===== config.mk =====
export PLATFORM = asap7
export DESIGN_NAME = mix_columns_seq
export DESIGN_NICKNAME = d
export VERILOG_FILES = /design/src/rtl/aes_pkg.sv /design/src/rtl/mix_col_word.sv /design/src/rtl/mix_columns_seq.sv
export SDC_FILE = /design/constraint.sdc
export NUM_CORES = 1
export LEC_CHECK = 0
export ABC_AREA = 1
export ABC_CLOCK_PERIOD_IN_PS = 1295
export BUFFER_PORTS_ARGS = -buffer_cell BUFx2_ASAP7_75t_R
export CAP_MARGIN = 20
export CORE_MARGIN = 1
export CORE_UTILIZATION = 40
export CORNER = TC
export CTS_CLUSTER_SIZE = 8
export DETAILED_ROUTE_END_ITERATION = 6
export GPL_TIMING_DRIVEN = 0
export PLACE_DENSITY = 0.57
export SLEW_MARGIN = 25
export SYNTH_ARGS = -nofsm -noshare
export SYNTH_HDL_FRONTEND = slang
export SYNTH_SLANG_ARGS = --single-unit

===== constraint.sdc =====
# times in ps, capacitances in fF
create_clock -name clk -period 1295 [get_ports clk]
set_input_delay 259 -clock clk [delete_from_list [all_inputs] [get_ports clk]]
set_output_delay 259 -clock clk [all_outputs]
set_load 1 [all_outputs]

===== src/rtl/aes_pkg.sv =====
// Shared AES types, FSM encoding and GF(2^8) helpers for the MixColumns stage.
// The coefficient vectors pack four 4-bit multipliers, row-0 coefficient in the MSB nibble.
package aes_pkg;

  typedef logic [127:0] state_t;
  typedef logic [31:0]  col_t;
  typedef logic [15:0]  coef_set_t;

  typedef enum logic [1:0] {
    IDLE = 2'd0,
    BUSY = 2'd1,
    DONE = 2'd2
  } mix_state_e;

  localparam logic [7:0] AES_POLY = 8'h1B;
  localparam coef_set_t  MIX_FWD  = {4'd2, 4'd3, 4'd1, 4'd1};
  localparam coef_set_t  MIX_INV  = {4'd14, 4'd11, 4'd13, 4'd9};

  function automatic logic [7:0] xtime(input logic [7:0] a);
    return {a[6:0], 1'b0} ^ (a[7] ? AES_POLY : 8'h00);
  endfunction

  // Multiply by a constant below 16: XOR of the selected a*2^i terms.
  function automatic logic [7:0] gf_mul4(input logic [7:0] a, input logic [3:0] k);
    logic [7:0] x2;
    logic [7:0] x4;
    logic [7:0] x8;
    x2 = xtime(a);
    x4 = xtime(x2);
    x8 = xtime(x4);
    return ({8{k[0]}} & a) ^ ({8{k[1]}} & x2) ^ ({8{k[2]}} & x4) ^ ({8{k[3]}} & x8);
  endfunction

endpackage


===== src/rtl/mix_col_word.sv =====
// Combinational MixColumns on one 32-bit column: 16 constant multipliers plus an XOR tree.
// Row r uses coefficient k on byte (r+k) mod 4, so one coefficient set covers the circulant matrix.
module mix_col_word
  import aes_pkg::*;
(
  input  col_t      col_i,
  input  coef_set_t coef_i,
  output col_t      col_o
);

  logic [7:0] a    [4];
  logic [7:0] prod [4][4];

  for (genvar r = 0; r < 4; r++) begin : g_row
    assign a[r] = col_i[31-8*r -: 8];

    for (genvar k = 0; k < 4; k++) begin : g_term
      assign prod[r][k] = gf_mul4(a[(r+k)%4], coef_i[15-4*k -: 4]);
    end

    assign col_o[31-8*r -: 8] = prod[r][0] ^ prod[r][1] ^ prod[r][2] ^ prod[r][3];
  end

endmodule


===== src/rtl/mix_columns_seq.sv =====
// Sequential AES MixColumns: accepts a state, mixes one column per cycle, then holds the result.
// Optional macro INV_MIX_COLUMNS_EN adds i_inverse and switches the coefficient set per state.
module mix_columns_seq
  import aes_pkg::*;
#(
  parameter int NCOL = 4
) (
  input  logic         clk,
  input  logic         rst,
  input  logic         i_valid,
  output logic         o_ready,
  input  logic [127:0] i_data,
`ifdef INV_MIX_COLUMNS_EN
  input  logic         i_inverse,
`endif
  output logic         o_valid,
  input  logic         i_ready,
  output logic [127:0] o_data
);

  localparam int CW = (NCOL > 1) ? $clog2(NCOL) : 1;

  mix_state_e    state_q, state_d;
  logic [CW-1:0] col_q, col_d;
  state_t        work_q, work_d;
  state_t        out_q, out_d;
  col_t          col_word;
  col_t          mix_word;
  coef_set_t     coef_set;

`ifdef INV_MIX_COLUMNS_EN
  logic inv_q, inv_d;
  assign coef_set = inv_q ? MIX_INV : MIX_FWD;
`else
  assign coef_set = MIX_FWD;
`endif

  always_comb begin
    col_word = '0;
    for (int c = 0; c < NCOL; c++) begin
      if (col_q == CW'(c)) col_word = work_q[127-32*c -: 32];
    end
  end

  mix_col_word u_mix (
    .col_i  (col_word),
    .coef_i (coef_set),
    .col_o  (mix_word)
  );

  always_comb begin
    state_d = state_q;
    col_d   = col_q;
    work_d  = work_q;
    out_d   = out_q;
`ifdef INV_MIX_COLUMNS_EN
    inv_d   = inv_q;
`endif
    case (state_q)
      IDLE: begin
        if (i_valid) begin
          work_d  = i_data;
`ifdef INV_MIX_COLUMNS_EN
          inv_d   = i_inverse;
`endif
          col_d   = '0;
          state_d = BUSY;
        end
      end
      BUSY: begin
        for (int c = 0; c < NCOL; c++) begin
          if (col_q == CW'(c)) out_d[127-32*c -: 32] = mix_word;
        end
        if (col_q == CW'(NCOL-1)) begin
          col_d   = '0;
          state_d = DONE;
        end else begin
          col_d = col_q + CW'(1);
        end
      end
      DONE: begin
        if (i_ready) state_d = IDLE;
      end
      default: state_d = IDLE;
    endcase
  end

  // Reset clears the whole datapath so o_data reads zero immediately, even mid-state.
  always_ff @(posedge clk or posedge rst) begin
    if (rst) begin
      state_q <= IDLE;
      col_q   <= '0;
      work_q  <= '0;
      out_q   <= '0;
`ifdef INV_MIX_COLUMNS_EN
      inv_q   <= 1'b0;
`endif
    end else begin
      state_q <= state_d;
      col_q   <= col_d;
      work_q  <= work_d;
      out_q   <= out_d;
`ifdef INV_MIX_COLUMNS_EN
      inv_q   <= inv_d;
`endif
    end
  end

  assign o_ready = (state_q == IDLE);
  assign o_valid = (state_q == DONE);
  assign o_data  = out_q;

endmodule


===== asap7_excerpts/config.mk =====
# From asap7/config.mk (excerpt)
# The design's config.mk overrides what is set with ?=.
export DONT_USE_CELLS          = *x1p*_ASAP7* *xp*_ASAP7*
export DONT_USE_CELLS          += SDF* ICG*
export IO_PLACER_H             ?= M4
export IO_PLACER_V             ?= M5
export MIN_ROUTING_LAYER       ?= M2
export MIN_CLK_ROUTING_LAYER   ?= M4
export MAX_ROUTING_LAYER       ?= M7

===== asap7_excerpts/tech.lef =====
# From asap7/lef/asap7_tech_1x_201209.lef (excerpt)
LAYER M2
  TYPE ROUTING ;
  DIRECTION HORIZONTAL ;
  WIDTH 0.018 ;
  PITCH 0.045 0.036 ;
END M2
LAYER M3
  TYPE ROUTING ;
  DIRECTION VERTICAL ;
  PITCH 0.036 ;
  WIDTH 0.018 ;
END M3
LAYER M4
  TYPE ROUTING ;
  DIRECTION HORIZONTAL ;
  PITCH 0.048 ;
  WIDTH 0.024 ;
END M4
LAYER M5
  TYPE ROUTING ;
  DIRECTION VERTICAL ;
  PITCH 0.048 ;
  WIDTH 0.024 ;
END M5
LAYER M6
  TYPE ROUTING ;
  DIRECTION HORIZONTAL ;
  PITCH 0.064 ;
  WIDTH 0.032 ;
END M6
LAYER M7
  TYPE ROUTING ;
  DIRECTION VERTICAL ;
  PITCH 0.064 ;
  WIDTH 0.032 ;
  TYPE ROUTING ;
  DIRECTION VERTICAL ;
END M7
# From asap7/lef/asap7sc7p5t_28_R_1x_220121a.lef (excerpt)
SITE asap7sc7p5t
  CLASS CORE ;
  SIZE 0.054 BY 0.270 ;
END asap7sc7p5t

===== asap7_excerpts/setRC.tcl =====
# From asap7/setRC.tcl (excerpt)
# kohm/um and fF/um, for estimates until the routed wires are extracted.
set_layer_rc -layer M2 -resistance 4.62311E-02 -capacitance 1.84542E-01
set_layer_rc -layer M3 -resistance 3.63251E-02 -capacitance 1.53955E-01
set_layer_rc -layer M4 -resistance 2.03083E-02 -capacitance 1.89434E-01
set_layer_rc -layer M5 -resistance 1.93005E-02 -capacitance 1.71593E-01
set_layer_rc -layer M6 -resistance 1.18619E-02 -capacitance 1.76146E-01
set_layer_rc -layer M7 -resistance 1.25311E-02 -capacitance 1.47030E-01
set_wire_rc -signal -resistance 3.23151E-02 -capacitance 1.73323E-01
set_wire_rc -clock -resistance 5.13971E-02 -capacitance 1.44549E-01

===== asap7_excerpts/cells.lib =====
/* Parts of the Liberty data used for synthesis and timing (excerpt, values as in the source).
   Cells: for some kinds of gate, the type with the most instances after synthesis (run 1). Some
   cells of the worst setup path after layout (run 1) are included. Delay tables are given for some
   arcs of that path, cut to the rows and columns near its slews and loads. Further tables are
   examples, with their first few index points only. Units and nominal conditions, the same in each
   file, are given once. Everything else is left out. */
/* asap7/lib/NLDM/asap7sc7p5t_AO_RVT_TT_nldm_211120.lib.gz */
library (asap7sc7p5t_AO_RVT_TT_nldm_211120) {
  delay_model : table_lookup;
  capacitive_load_unit (1,ff);
  leakage_power_unit : "1pW";
  time_unit : "1ps";
  voltage_unit : "1V";
  input_threshold_pct_fall : 50;
  input_threshold_pct_rise : 50;
  nom_temperature : 25;
  nom_voltage : 0.7;
  output_threshold_pct_fall : 50;
  output_threshold_pct_rise : 50;
  slew_lower_threshold_pct_fall : 10;
  slew_lower_threshold_pct_rise : 10;
  slew_upper_threshold_pct_fall : 90;
  slew_upper_threshold_pct_rise : 90;
  operating_conditions (PVT_0P7V_25C) {
    process : 1;
    temperature : 25;
    voltage : 0.7;
  }
  cell (AOI21x1_ASAP7_75t_R) {
    area : 0.11664;
    leakage_power () {
      value : 126.959;
    }
    pin (Y) {
      direction : output;
      function : "(!A1 * !B) + (!A2 * !B)";
      max_capacitance : 23.04;
    }
    pin (A1) {
      direction : input;
      capacitance : 1.11252;
    }
    pin (A2) {
      direction : input;
      capacitance : 0.963289;
    }
    pin (B) {
      direction : input;
      capacitance : 1.13437;
    }
  }
}
/* asap7/lib/NLDM/asap7sc7p5t_INVBUF_RVT_TT_nldm_220122.lib.gz */
library (asap7sc7p5t_INVBUF_RVT_TT_nldm_211120) {
  lu_table_template (delay_template_7x7_x1) {
    variable_1 : input_net_transition;
    variable_2 : total_output_net_capacitance;
  }
  cell (BUFx2_ASAP7_75t_R) {
    area : 0.0729;
    pin (Y) {
      direction : output;
      function : "A";
      max_capacitance : 92.16;
      timing () {
        related_pin : "A";
        timing_sense : positive_unate;
        timing_type : combinational;
        cell_fall (delay_template_7x7_x1) {
          index_1 ("5, 10, 20");
          index_2 ("1.44, 2.88");
          values ( \
            "18.469, 21.5177", \
            "20.1543, 23.2247", \
            "23.8343, 26.8191" \
          );
        }
      }
    }
    pin (A) {
      direction : input;
      capacitance : 0.534279;
    }
  }
  cell (INVx1_ASAP7_75t_R) {
    area : 0.04374;
    leakage_power () {
      value : 51.1588;
    }
    pin (Y) {
      direction : output;
      function : "!A";
      max_capacitance : 46.08;
      timing () {
        related_pin : "A";
        timing_sense : negative_unate;
        timing_type : combinational;
        cell_rise (delay_template_7x7_x1) {
          index_1 ("20, 40");
          index_2 ("2.88, 5.76, 11.52");
          values ( \
            "21.1646, 32.4575, 55.0418", \
            "28.2361, 39.9619, 62.513" \
          );
        }
      }
    }
    pin (A) {
      direction : input;
      capacitance : 0.619928;
    }
  }
}
/* asap7/lib/NLDM/asap7sc7p5t_SEQ_RVT_TT_nldm_220123.lib */
library (asap7sc7p5t_SEQ_RVT_TT_nldm_220123) {
  lu_table_template (delay_template_7x7) {
    variable_1 : input_net_transition;
    variable_2 : total_output_net_capacitance;
  }
  power_lut_template (passive_power_template_7x1) {
    variable_1 : input_transition_time;
  }
  cell (DFFASRHQNx1_ASAP7_75t_R) {
    area : 0.37908;
    leakage_power () {
      value : 288.555;
    }
    pin (QN) {
      direction : output;
      function : "IQN";
      max_capacitance : 46.08;
      timing () {
        related_pin : "CLK";
        timing_sense : non_unate;
        timing_type : rising_edge;
        cell_fall (delay_template_7x7) {
          index_1 ("5, 10, 20");
          index_2 ("1.44, 2.88");
          values ( \
            "58.133, 67.2161", \
            "59.8579, 68.9454", \
            "63.2169, 72.3062" \
          );
        }
      }
    }
    pin (CLK) {
      direction : input;
      capacitance : 0.462899;
      internal_power () {
        when : "(!D * !RESETN * !SETN * !QN)";
        rise_power (passive_power_template_7x1) {
          index_1 ("5, 10");
          values ( \
            "0.267014, 0.264108" \
          );
        }
      }
    }
    pin (D) {
      direction : input;
      capacitance : 0.561679;
    }
    pin (RESETN) {
      direction : input;
      capacitance : 0.73979;
    }
    pin (SETN) {
      direction : input;
      capacitance : 1.07945;
    }
    ff (IQN,IQNN) {
      clear : "!SETN";
      clocked_on : "CLK";
      next_state : "!D";
      preset : "!RESETN";
    }
  }
}
/* asap7/lib/NLDM/asap7sc7p5t_SIMPLE_RVT_TT_nldm_211120.lib.gz */
library (asap7sc7p5t_SIMPLE_RVT_TT_nldm_211120) {
  lu_table_template (delay_template_7x7_x1) {
    variable_1 : input_net_transition;
    variable_2 : total_output_net_capacitance;
  }
  cell (NOR2x1_ASAP7_75t_R) {
    area : 0.08748;
    leakage_power () {
      value : 82.0628;
    }
    pin (Y) {
      direction : output;
      function : "(!A * !B)";
      max_capacitance : 46.08;
      timing () {
        related_pin : "B";
        timing_sense : negative_unate;
        timing_type : combinational;
        cell_fall (delay_template_7x7_x1) {
          index_1 ("20, 40, 80, 160");
          index_2 ("0.72, 1.44");
          values ( \
            "11.6821, 14.8341", \
            "15.2783, 19.5744", \
            "20.1884, 25.9605", \
            "26.9752, 34.8514" \
          );
        }
      }
    }
    pin (A) {
      direction : input;
      capacitance : 1.00136;
    }
    pin (B) {
      direction : input;
      capacitance : 1.01718;
    }
  }
}

# == After elaboration in Yosys (flattened, before gate mapping) ==
# Cells that the tools add are included.
# word_totals
reg_bits,260
latchBits,0
ramBits,0
rom_bits,0
input_bits,132
out_inout_bits,130
word_cells,61
memories,0
# classes
n_addsub,1
n_mul,0
n_div,0
n_lt_le_gt_ge,0
eq_ne,8
shifts,0
mux,15
n_bitwise,20
reduce_logical,10
# op_table
operator,count
$xor A8 B8 Y8,20
$mux W32,4
$mux W5,4
$reduce_and A2 Y1,6
$mux W2,5
$eq A2 B2 Y1 const B,3
$pmux W2 S3,1
$eq A2 B1 Y1 const B,2
$logic_not A2 Y1,2
$ne A2 B2 Y1 const B,2
$pmux W2 S2,1
$reduce_and A3 Y1,1
$add A2 B1 Y2 const B,1
$ne A2 B1 Y1 const B,1
$reduce_bool A2 Y1,1

# == Depth between registers and ports, before layout ==
# Gate-level depths: netlist (run 1).
# depth
ltp_word,11
ltp_mapped,13
depth_no_buf,11

# == Cells and area by module ==
# Synthesis (run 1) repeated with hierarchy kept, for this count alone.
# unflattened
hier_cells,3151
area_unflattened_um2,400.250
# modules_own_cells
mod,n_inst,cells_per_inst,area_per_inst_um2,seq_area_each_um2
mix_columns_seq,1,1660,232.682,98.561
mix_col_word,1,1491,167.568,0.000

# == Least setup slack after synthesis (run 1) ==
# Ideal clock, no wire load.
# synth_path
path_kind,input to register
from,input port i_valid
to,register work_q[79]
setup_ps,8.5
t_arrival_ps,412.8
t_required_ps,1286.5
slack_ps,873.7
cell_stages,6
n_path_buf,3
path_cell_list,AND3x1 > BUFx2 > BUFx2 > BUFx2 > NOR2x1 > AO21x1
# synth_via
elab_chain_len,1
# synth_lines
element,line,rtl
from (decl),mix_columns_seq.sv:10,"input logic i_valid,"
$reduce_and A2 Y1 (no line),-,
to (signal assigned),mix_columns_seq.sv:101,work_q <= work_d;
to (decl),mix_columns_seq.sv:25,"state_t work_q, work_d;"
# No other way between the ends.
# A chain may end at the register's enable or synchronous reset.

# == Worst setup path after layout (run 1) ==
# layout_path
from,register state_q[0]
to,output port o_valid
# layout_via
elab_chain_len,1
# layout_lines
element,line,rtl
from (decl),mix_columns_seq.sv:23,"mix_state_e state_q, state_d;"
from (signal assigned),mix_columns_seq.sv:99,state_q <= state_d;
$eq A2 B2 Y1,mix_columns_seq.sv:110,assign o_valid = (state_q == DONE);
to (decl),mix_columns_seq.sv:16,"output logic o_valid,"
# No other way between the ends.

# == Use of the excerpt's cells after synthesis (run 1) ==
# synth_cells_by_type
cell_type,count,area_um2
NOR2x1,291,25.457
DFFASRHQNx1,260,98.561
INVx1,197,8.617
AOI21x1,171,19.945
BUFx2,51,3.718
types not in the excerpt (28),484,55.127
all cells,1454,211.425

# == Cell delays on the worst setup path of the routed design (run 1) ==
# With extracted wires. A load is pins plus wire; the timer also models wire resistance, so a delay can differ from the table's value at that load.
# layout_launch
path_kind,register to output
launch_clock_arrival_ps,90.8
# layout_path_arcs
cell_type,pins,edges,input_wire_delay_ps,input_transition_ps,fanout,load_cap_fF,arc_delay_ps,out_arrival_ps
DFFASRHQNx1,CLK to QN,rise to fall,0.0,10.4,3,1.93,63.0,153.9
INVx1,A to Y,fall to rise,0.1,31.9,4,4.26,30.7,184.7
NOR2x1,B to Y,rise to fall,0.5,44.2,2,1.20,18.7,203.9
BUFx2,A to Y,fall to fall,0.1,19.1,1,1.50,23.6,227.6
# layout_path_end
t_arrival_ps,227.8
t_required_ps,1036.0
slack_ps,808.2

==> key figures, run 1 <==
Outcome
  – Outcome: finished, final reports clean

Drt
  – Antenna Violating Nets Remaining: 0
  – # DRC: 0
  – WL final: 5680 µm
  – Via density: 6.77
  – Vias: 14.8k
  – Starting DRC count in detailed routing: 277
  – Routed length per instance: 2.59 µm
  – First drt pass iteration count: 4

Critical path
  – Critical path startpoint category: flop
  – Worst r2r dst: o_data[38]$_DFFE_PP0P_
  – Setup slack, reg-to-reg: 867 ps
  – Arrival @ worst endpoint: 228 ps
  – Reg2Reg Depth: 9
  – RR Startpoint: col_q[1]$_DFFE_PP0P_
  – Crit-path max FO: 4
  – CP Capture Type: output pin
  – Kind of critical path: flop to output pin
  – Req. time, crit path: 1036 ps

Clock tree
  – Hold-fix buffer count after cts: 0
  – Clk root buf: BUFx8
  – CTS HTree Levels: 2
  – Worst-Skew Late Latency: 92 ps
  – # Post-CTS Setup Buffers: 0
  – Clock Path Buffers: 3
  – CTS Buf Count: 38
  – CTS tree: built
  – Clock transition at path regs: 10 ps
  – # resized after CTS: 0
  – Clk sinks: 260

Global route
  – Largest net degree at the start of global routing: 41
  – Gr ovfl total: 0
  – Vias in the first global route: 13.7k
  – First-pass GRT wire length: 8370 µm
  – Gr usage total: 0.111

Synthesis
  – Sequential-to-total area share from yosys stat: 0.466
  – Syn. warnings: 1
  – Mapped Cells: 1454
  – Mean Syn Cell Area: 0.145 µm²
  – Async set-reset flop share out of synthesis: 1.00
  – Yosys cell types: 33
  – Most common flop cell mapped by yosys: DFFASRHQNx1
  – Register bit total from synthesis: 260
  – Post-Syn Area: 211 µm²

Cells and area
  – Ant. Diodes: 0
  – Most frequent cells in the layout: BUFx2, NOR2x1, DFFASRHQNx1, TIEHIx1, INVx1
  – Non-filler cells, final: 2190
  – Nets: 2153
  – Synthesis-to-layout area growth: 23.5%
  – Post-route cell area: 261 µm²
  – Commonest non-fill, non-tap cell in the layout: BUFx2
  – Fraction of layout cells with a size suffix above 1: 0.266

STA
  – Max Fclk: 2050 MHz
  – Clock Skews: 8.49 ps
  – RSZ-0062 raised after global routing: no
  – TNS Setup: 0 ps
  – Fin crit share: 0.376
  – Worst slew margin: 0.661
  – Worst Tran Pin Value: 109 ps
  – Pins over their slew limit: 0
  – Tmin final: 487 ps
  – Worst hold slack: 69.6 ps
  – Final hold vios: 0
  – Setup violations, final: 0

Placement
  – Post-DP HPWL: 4510 µm
  – Post-DP Area: 249 µm²
  – GPL Wtd Cong: 0.577
  – Port bufs: 261
  – Dpl cells: 2149

Floorplan
  – Die X: 25.0 µm
  – Die Span Y: 25.0 µm
  – Initial Util: 0.406
  – DIE AREA: 625 µm²
  – Top Ports: 262
  – Placement Rows: 84
  – Core area: 521 µm²

Min path
  – Hold Path Stages: 3
  – Hold Path Class: flop to flop
  – WHS Endpoint: o_data[54]$_DFFE_PP0P_
  – Hold path start: o_data[54]$_DFFE_PP0P_

Job
  – Max Cap Viol: 0
## critical path: stages (launching register included)
cell and delay [ps]:
DFFASRHQNx1 63, INVx1 31, NOR2x1 19, BUFx2 24
## how the worst max path moves through the flow
stage | startpoint | endpoint
4_1_cts | state_q[0]$_DFFE_PP0P_ | o_valid
5_1_grt | state_q[0]$_DFFE_PP0P_ | o_valid
6_report | state_q[0]$_DFFE_PP0P_ | o_valid
3_5_place_dp | i_valid | work_q[126]$_DFFE_PP0P_
3_3_place_gp | rst | work_q[62]$_DFFE_PP0P_
2_1_floorplan | rst | col_q[0]$_DFFE_PP0P_
## flip-flops by register name (all words and copies together), names as in the netlist
register,cells
col_q,2
work_q,128
state_q,2
o_data,128
## per-layer routing
layer | global-route usage | routed length, µm | vias up
M3 | 0.229 | 2780 | 809
M7 | 0 | 0 | -
M4 | 0.0296 | 482 | 187
M2 | 0.261 | 2230 | 8440
M5 | 0.0232 | 186 | 0
M1 | - | - | 5396
M6 | 0 | 0 | 0
## cell type report
| type | instances | area [µm²] |
|---|---|---|
| Inverter | 204 | 9.11 |
| Tie cell | 260 | 11.4 |
| Clock buffer | 39 | 11.8 |
| Buffer | 78 | 6.90 |
| Clock inverter | 2 | 0.219 |
| Timing Repair Buffer | 268 | 21.4 |
| Tap cell | 168 | 4.90 |
| Sequential cell | 260 | 98.6 |
| Multi-Input combinational cell | 911 | 96.9 |
| Fill cell | 2849 | 259 |
## metrics by stage
step / setup WS, ps / utilization
floorplan: 318 / -
global placement: 72.5 / 0.474
detailed placement: 815 / 0.479
CTS: 805 / 0.502
global route: 798 / 0.502
finish: 808 / 0.502
## logic make-up (layout without fill, tap and decap cells)
logic type / after synthesis / in the layout / share of synthesized area
buf+inv: 282 / 591 / 0.0755
other cells: 1 / 260 / 0.000207
flops: 260 / 260 / 0.466
compound gates: 400 / 400 / 0.204
simple gates: 416 / 416 / 0.182
xor+xnor: 95 / 95 / 0.0723
## synth_stat cells, types with 6 or more instances
cell type    number  area [µm²]
DFFASRHQNx1     260        98.6
NAND2x2           9        1.31
OAI21x1          65        7.58
NOR2x1          291        25.5
OR3x1             9       0.787
XNOR2x2           8        1.28
BUFx3            15        1.31
NAND2x1          51        4.46
OAI22x1          10        1.46
BUFx2            51        3.72
XOR2x2           84        13.5
AOI22x1           9        1.31
NOR2x2            6       0.875
INVx1           197        8.62
AOI21x1         171        19.9
AND2x2           27        2.36
AO21x1          143        12.5
BUFx6f            6       0.875
NAND3x1          12        1.92
Power of run 1 is left out: the tool's default activity adds up to more than one toggle a clock period on the data nets, which glitch-free logic cannot reach.
==> run 2: changes to the inputs <==
- ABC_CLOCK_PERIOD_IN_PS: 1295 -> 420
- PLACE_DENSITY: 0.57 -> 0.6
- clock period: 1295 -> 420 ps (I/O delays scaled with it)
==> run 2 against run 1 <==
Effect of this change: non-clock buffer count grew 3; global-route usage decreased by 0.16 points; cell count up 0.18%; die area unchanged; critical path depth grew 10; core utilization hardly changed; critical endpoint is now o_data[5]$_DFFE_PP0P_; via count up 0.26%; worst setup slack got worse by 790 ps.
==> key figures, run 2 (synthesis results as in run 1) <==
Cells and area
  – Ant. Diodes: 0
  – Commonest non-fill, non-tap cell in the layout: BUFx2
  – Nets: 2156
  – Synthesis-to-layout area growth: 23.5%
  – Fraction of layout cells with a size suffix above 1: 0.267
  – Most frequent cells in the layout: BUFx2, NOR2x1, DFFASRHQNx1, TIEHIx1, INVx1

Floorplan
  – Placement Rows: 84
  – Top Ports: 262
  – Die Span Y: 25.0 µm
  – DIE AREA: 625 µm²
  – Initial Util: 0.406
  – Core area: 521 µm²
  – Die X: 25.0 µm

STA
  – Clock Skews: 9.05 ps
  – Final hold vios: 0
  – Max Fclk: 2470 MHz
  – Worst hold slack: 13.7 ps
  – Worst Tran Pin Value: 252 ps
  – Tmin final: 405 ps
  – Fin crit share: 0.965
  – RSZ-0062 raised after global routing: no
  – Setup violations, final: 0
  – Pins over their slew limit: 0
  – Worst slew margin: 0.212

Critical path
  – Crit-path max FO: 10
  – Arrival @ worst endpoint: 470 ps
  – Most used cell, CP: AOI21x1
  – Critical-path cell list: BUFx6f -> INVx4 -> NOR2x2 -> BUFx4f -> AOI21x1 -> INVx1 -> OAI21x1 -> NOR2x2 -> INVx1 -> AOI21x1 -> OAI21x1 -> NAND2x2 -> AOI21x1
  – CP max stage delay: 59 ps
  – CP top delay family: buffers and inverters
  – Kind of critical path: flop to flop
  – Critical path startpoint category: flop
  – CP Capture Type: flop
  – CP Buf/Inv Count: 5
  – CP max-delay cell: DFFASRHQNx1
  – Req. time, crit path: 484 ps

Drt
  – First drt pass iteration count: 5
  – Routed length per instance: 2.57 µm
  – M3 WL: 2690 µm
  – Via density: 6.78
  – Routed length on M2: 2230 µm
  – WL final: 5640 µm
  – Antenna Violating Nets Remaining: 0
  – M4 routed WL: 542 µm
  – # DRC: 0
  – Starting DRC count in detailed routing: 270
  – Vias: 14.9k

Global route
  – Vias in the first global route: 13.5k
  – Gr usage total: 0.110
  – Gr ovfl total: 0
  – First-pass GRT wire length: 8270 µm
  – Largest net degree at the start of global routing: 96

Placement
  – Port bufs: 261
  – Post-DP HPWL: 4380 µm
  – GPL Wtd Cong: 0.585

Job
  – Max Cap Viol: 0

Clock tree
  – Hold-fix buffer count after cts: 0
  – Clock Path Buffers: 3
  – Clk sinks: 260
  – CTS Buf Count: 38
  – # resized after CTS: 0
  – Clk root buf: BUFx8
  – CTS tree: built
  – Worst-Skew Late Latency: 92 ps
  – Clock transition at path regs: 10 ps
  – CTS HTree Levels: 2

Outcome
  – Outcome: finished, final reports clean

Min path
  – Hold Path Class: primary input to flop
[run 2: changes by cell type in the layout (fill, tap and decap cells not counted), sizes merged]
cell  change
BUF       +5
INV       -1
[run 2: timing repair]
| action | in CTS | in global routing |
|---|---|---|
| gates cloned | 0 | 0 |
| setup buffers | 3 | 5 |
| endpoints found under the setup margin | 24 | 4 |
| pin swaps | 1 | 0 |
[run 2: metal layers]
metal  share of wire  track usage  up-vias
M4             0.096       0.0303      183
M6                 0            0        0
M2              0.39        0.267     8373
M3              0.48        0.216      912
M7                 0            0        -
M5             0.033       0.0241        0
M1                 -            -     5402
[run 2: worst paths after layout]
kind	startpoint	to	slack, ps	cells past startpoint
worst max-delay path	col_q[1]$_DFFE_PP0P_	o_data[5]$_DFFE_PP0P_	15	13
worst min-delay path	i_data[45]	work_q[45]$_DFFE_PP0P_	14	2
worst max register to register	col_q[1]$_DFFE_PP0P_	o_data[5]$_DFFE_PP0P_	15	13
worst min register to register	o_data[46]$_DFFE_PP0P_	o_data[46]$_DFFE_PP0P_	70	3
max in group asynchronous	rst	work_q[32]$_DFFE_PP0P_	254	3
min in group asynchronous	rst	o_data[0]$_DFFE_PP0P_	16	2
[run 2: through the flow]
stage / utilization / setup slack [ps] / instance area [µm²] / std cells / TNS (ps)
floorplan: - / 50.4 / 223 / 1713 / 0
CTS: 0.501 / 14.6 / 261 / 2189 / 0
detailed placement: 0.476 / -4.77 / 248 / 2144 / -53.9
global route: 0.501 / 0.970 / 261 / 2194 / 0
global placement: 0.474 / -10.3 / 247 / 2142 / -553
finish: 0.501 / 14.5 / 261 / 2194 / 0
[run 2: final cells by class]
cell class | instances | area [µm²]
well taps | 168 | 4.90
repair buffers | 271 | 20.7
fillers | 2787 | 259
flip-flops and latches | 260 | 98.6
inverters | 204 | 9.21
clock buffers | 41 | 12.4
tie cells | 260 | 11.4
plain buffers | 78 | 6.90
clock inverters | 1 | 0.0729
multi-input cells | 911 | 96.9
Power of run 2 is left out for the same reason.
==> run 3: changes to the inputs <==
- CTS_BUF_LIST: default -> BUFx16f_ASAP7_75t_R
- CTS_CLUSTER_DIAMETER: default -> 25
==> run 3 against run 2 <==
Effect of this change: critical path depth stayed put; first-iteration DRC count shrank 3.0%; maximum frequency rose by 0.87%; clock skew fell by 1.7 ps; hold slack gained 17 ps; cell count increased by 0.14%; worst setup slack better by 3.5 ps; critical endpoint unchanged.
==> key figures, run 3 (synthesis results as in run 1) <==
Clock tree
  – CTS Buf Count: 38
  – Hold-fix buffer count after cts: 0
  – CTS HTree Levels: 2
  – Clock transition at path regs: 9 ps
  – CTS tree: built
  – Clock Path Buffers: 3
  – Clk root buf: BUFx16f
  – Clk sinks: 260
  – Worst-Skew Late Latency: 75 ps

STA
  – Max Fclk: 2490 MHz
  – RSZ-0062 raised after global routing: no
  – Clock Skews: 7.34 ps
  – Fin crit share: 0.957
  – Worst slew margin: 0.319
  – Worst Tran Pin Value: 218 ps
  – Setup violations, final: 0
  – Final hold vios: 0
  – Pins over their slew limit: 0
  – Tmin final: 402 ps
  – Worst hold slack: 30.5 ps
  – TNS Setup: 0 ps

Placement
  – Post-DP HPWL: 4380 µm
  – GPL Wtd Cong: 0.585
  – Post-DP Area: 248 µm²
  – Port bufs: 261

Critical path
  – Critical-path cell list: BUFx6f -> INVx4 -> NOR2x2 -> BUFx4f -> AOI21x1 -> INVx1 -> OAI21x1 -> NOR2x2 -> INVx1 -> AOI21x1 -> OAI21x1 -> NAND2x2 -> AOI21x1
  – Most used cell, CP: AOI21x1
  – Critical path startpoint category: flop
  – CP Buf/Inv Count: 5
  – CP top delay family: buffers and inverters
  – CP max-delay cell: DFFASRHQNx1
  – CP Capture Type: flop
  – Req. time, crit path: 469 ps
  – Crit-path max FO: 10
  – Kind of critical path: flop to flop
  – Critical Path Start: col_q[1]$_DFFE_PP0P_
  – CP max stage delay: 59 ps
  – Arrival @ worst endpoint: 451 ps
  – RR Startpoint: col_q[1]$_DFFE_PP0P_

Cells and area
  – Ant. Diodes: 0
  – Most frequent cells in the layout: BUFx2, NOR2x1, DFFASRHQNx1, TIEHIx1, INVx1
  – Commonest non-fill, non-tap cell in the layout: BUFx2
  – Nets: 2159
  – Fraction of layout cells with a size suffix above 1: 0.268
  – Synthesis-to-layout area growth: 23.9%
  – Fill cells: 2783
  – Post-route cell area: 262 µm²

Floorplan
  – DIE AREA: 625 µm²
  – Initial Util: 0.406
  – Core area: 521 µm²
  – Top Ports: 262
  – Die Span Y: 25.0 µm
  – Die X: 25.0 µm
  – Placement Rows: 84

Drt
  – WL final: 5650 µm
  – First drt pass iteration count: 4
  – Vias: 15.0k
  – Routed length per instance: 2.57 µm
  – Antenna Violating Nets Remaining: 0
  – # DRC: 0
  – Via density: 6.81
  – Starting DRC count in detailed routing: 262

Global route
  – Vias in the first global route: 13.5k
  – Gr ovfl total: 0
  – Gr usage total: 0.110
  – First-pass GRT wire length: 8270 µm
  – Largest net degree at the start of global routing: 96

Outcome
  – Outcome: finished, final reports clean

Min path
  – Hold path start: i_data[45]
  – Hold Path Class: primary input to flop

Job
  – Max Cap Viol: 0
run 3: layout make-up:
| cell class | count | area, µm² | share of cell area |
|---|---|---|---|
| clock inverter | 1 | 0.0729 | 0.000278 |
| buffer | 78 | 6.90 | 0.0263 |
| timing repair buffer | 274 | 21.0 | 0.0801 |
| clock buffer | 41 | 13.2 | 0.0502 |
| sequential | 260 | 98.6 | 0.376 |
| inverter | 204 | 9.21 | 0.0352 |
| tie | 260 | 11.4 | 0.0434 |
| tap | 168 | 4.90 | 0.0187 |
| multi-input combinational | 911 | 96.9 | 0.370 |
run 3: path summary, 6_finish.rpt:
kind / slack (ps) / cells after the start / endpoint
setup / recovery: 18 / 13 / o_data[5]$_DFFE_PP0P_
hold / removal: 31 / 2 / work_q[45]$_DFFE_PP0P_
setup reg to reg: 18 / 13 / o_data[5]$_DFFE_PP0P_
hold reg to reg: 70 / 2 / o_data[42]$_DFFE_PP0P_
max in group asynchronous: 246 / 3 / o_data[43]$_DFFE_PP0P_
min in group asynchronous: 32 / 2 / o_data[0]$_DFFE_PP0P_
run 3: timing repair:
item | CTS | global route
setup endpoints to repair | 20 | 2
resized for setup | 0 | 0
pin swaps | 2 | 0
endpoints found under the hold margin | 0 | 0
setup buffers | 6 | 5
run 3: through the flow:
| stage | util | std cells | setup slack, ps |
|---|---|---|---|
| CTS | 0.503 | 2192 | 14.9 |
| floorplan | - | 1713 | 50.4 |
| detailed placement | 0.476 | 2144 | -4.77 |
| finish | 0.503 | 2197 | 18.0 |
| global placement | 0.474 | 2142 | -10.3 |
| global route | 0.503 | 2197 | 2.30 |
run 3: routing by layer:
layer  track usage  part of all wire  wire length, µm  vias up
M7               0                 0                0        -
M6               0                 0                0        0
M5          0.0282             0.035              198        2
M4          0.0272             0.093              527      186
M3           0.216              0.48             2690      891
M2           0.267              0.40             2240     8477
M1               -                 -                -     5409
Power of run 3 is left out for the same reason.
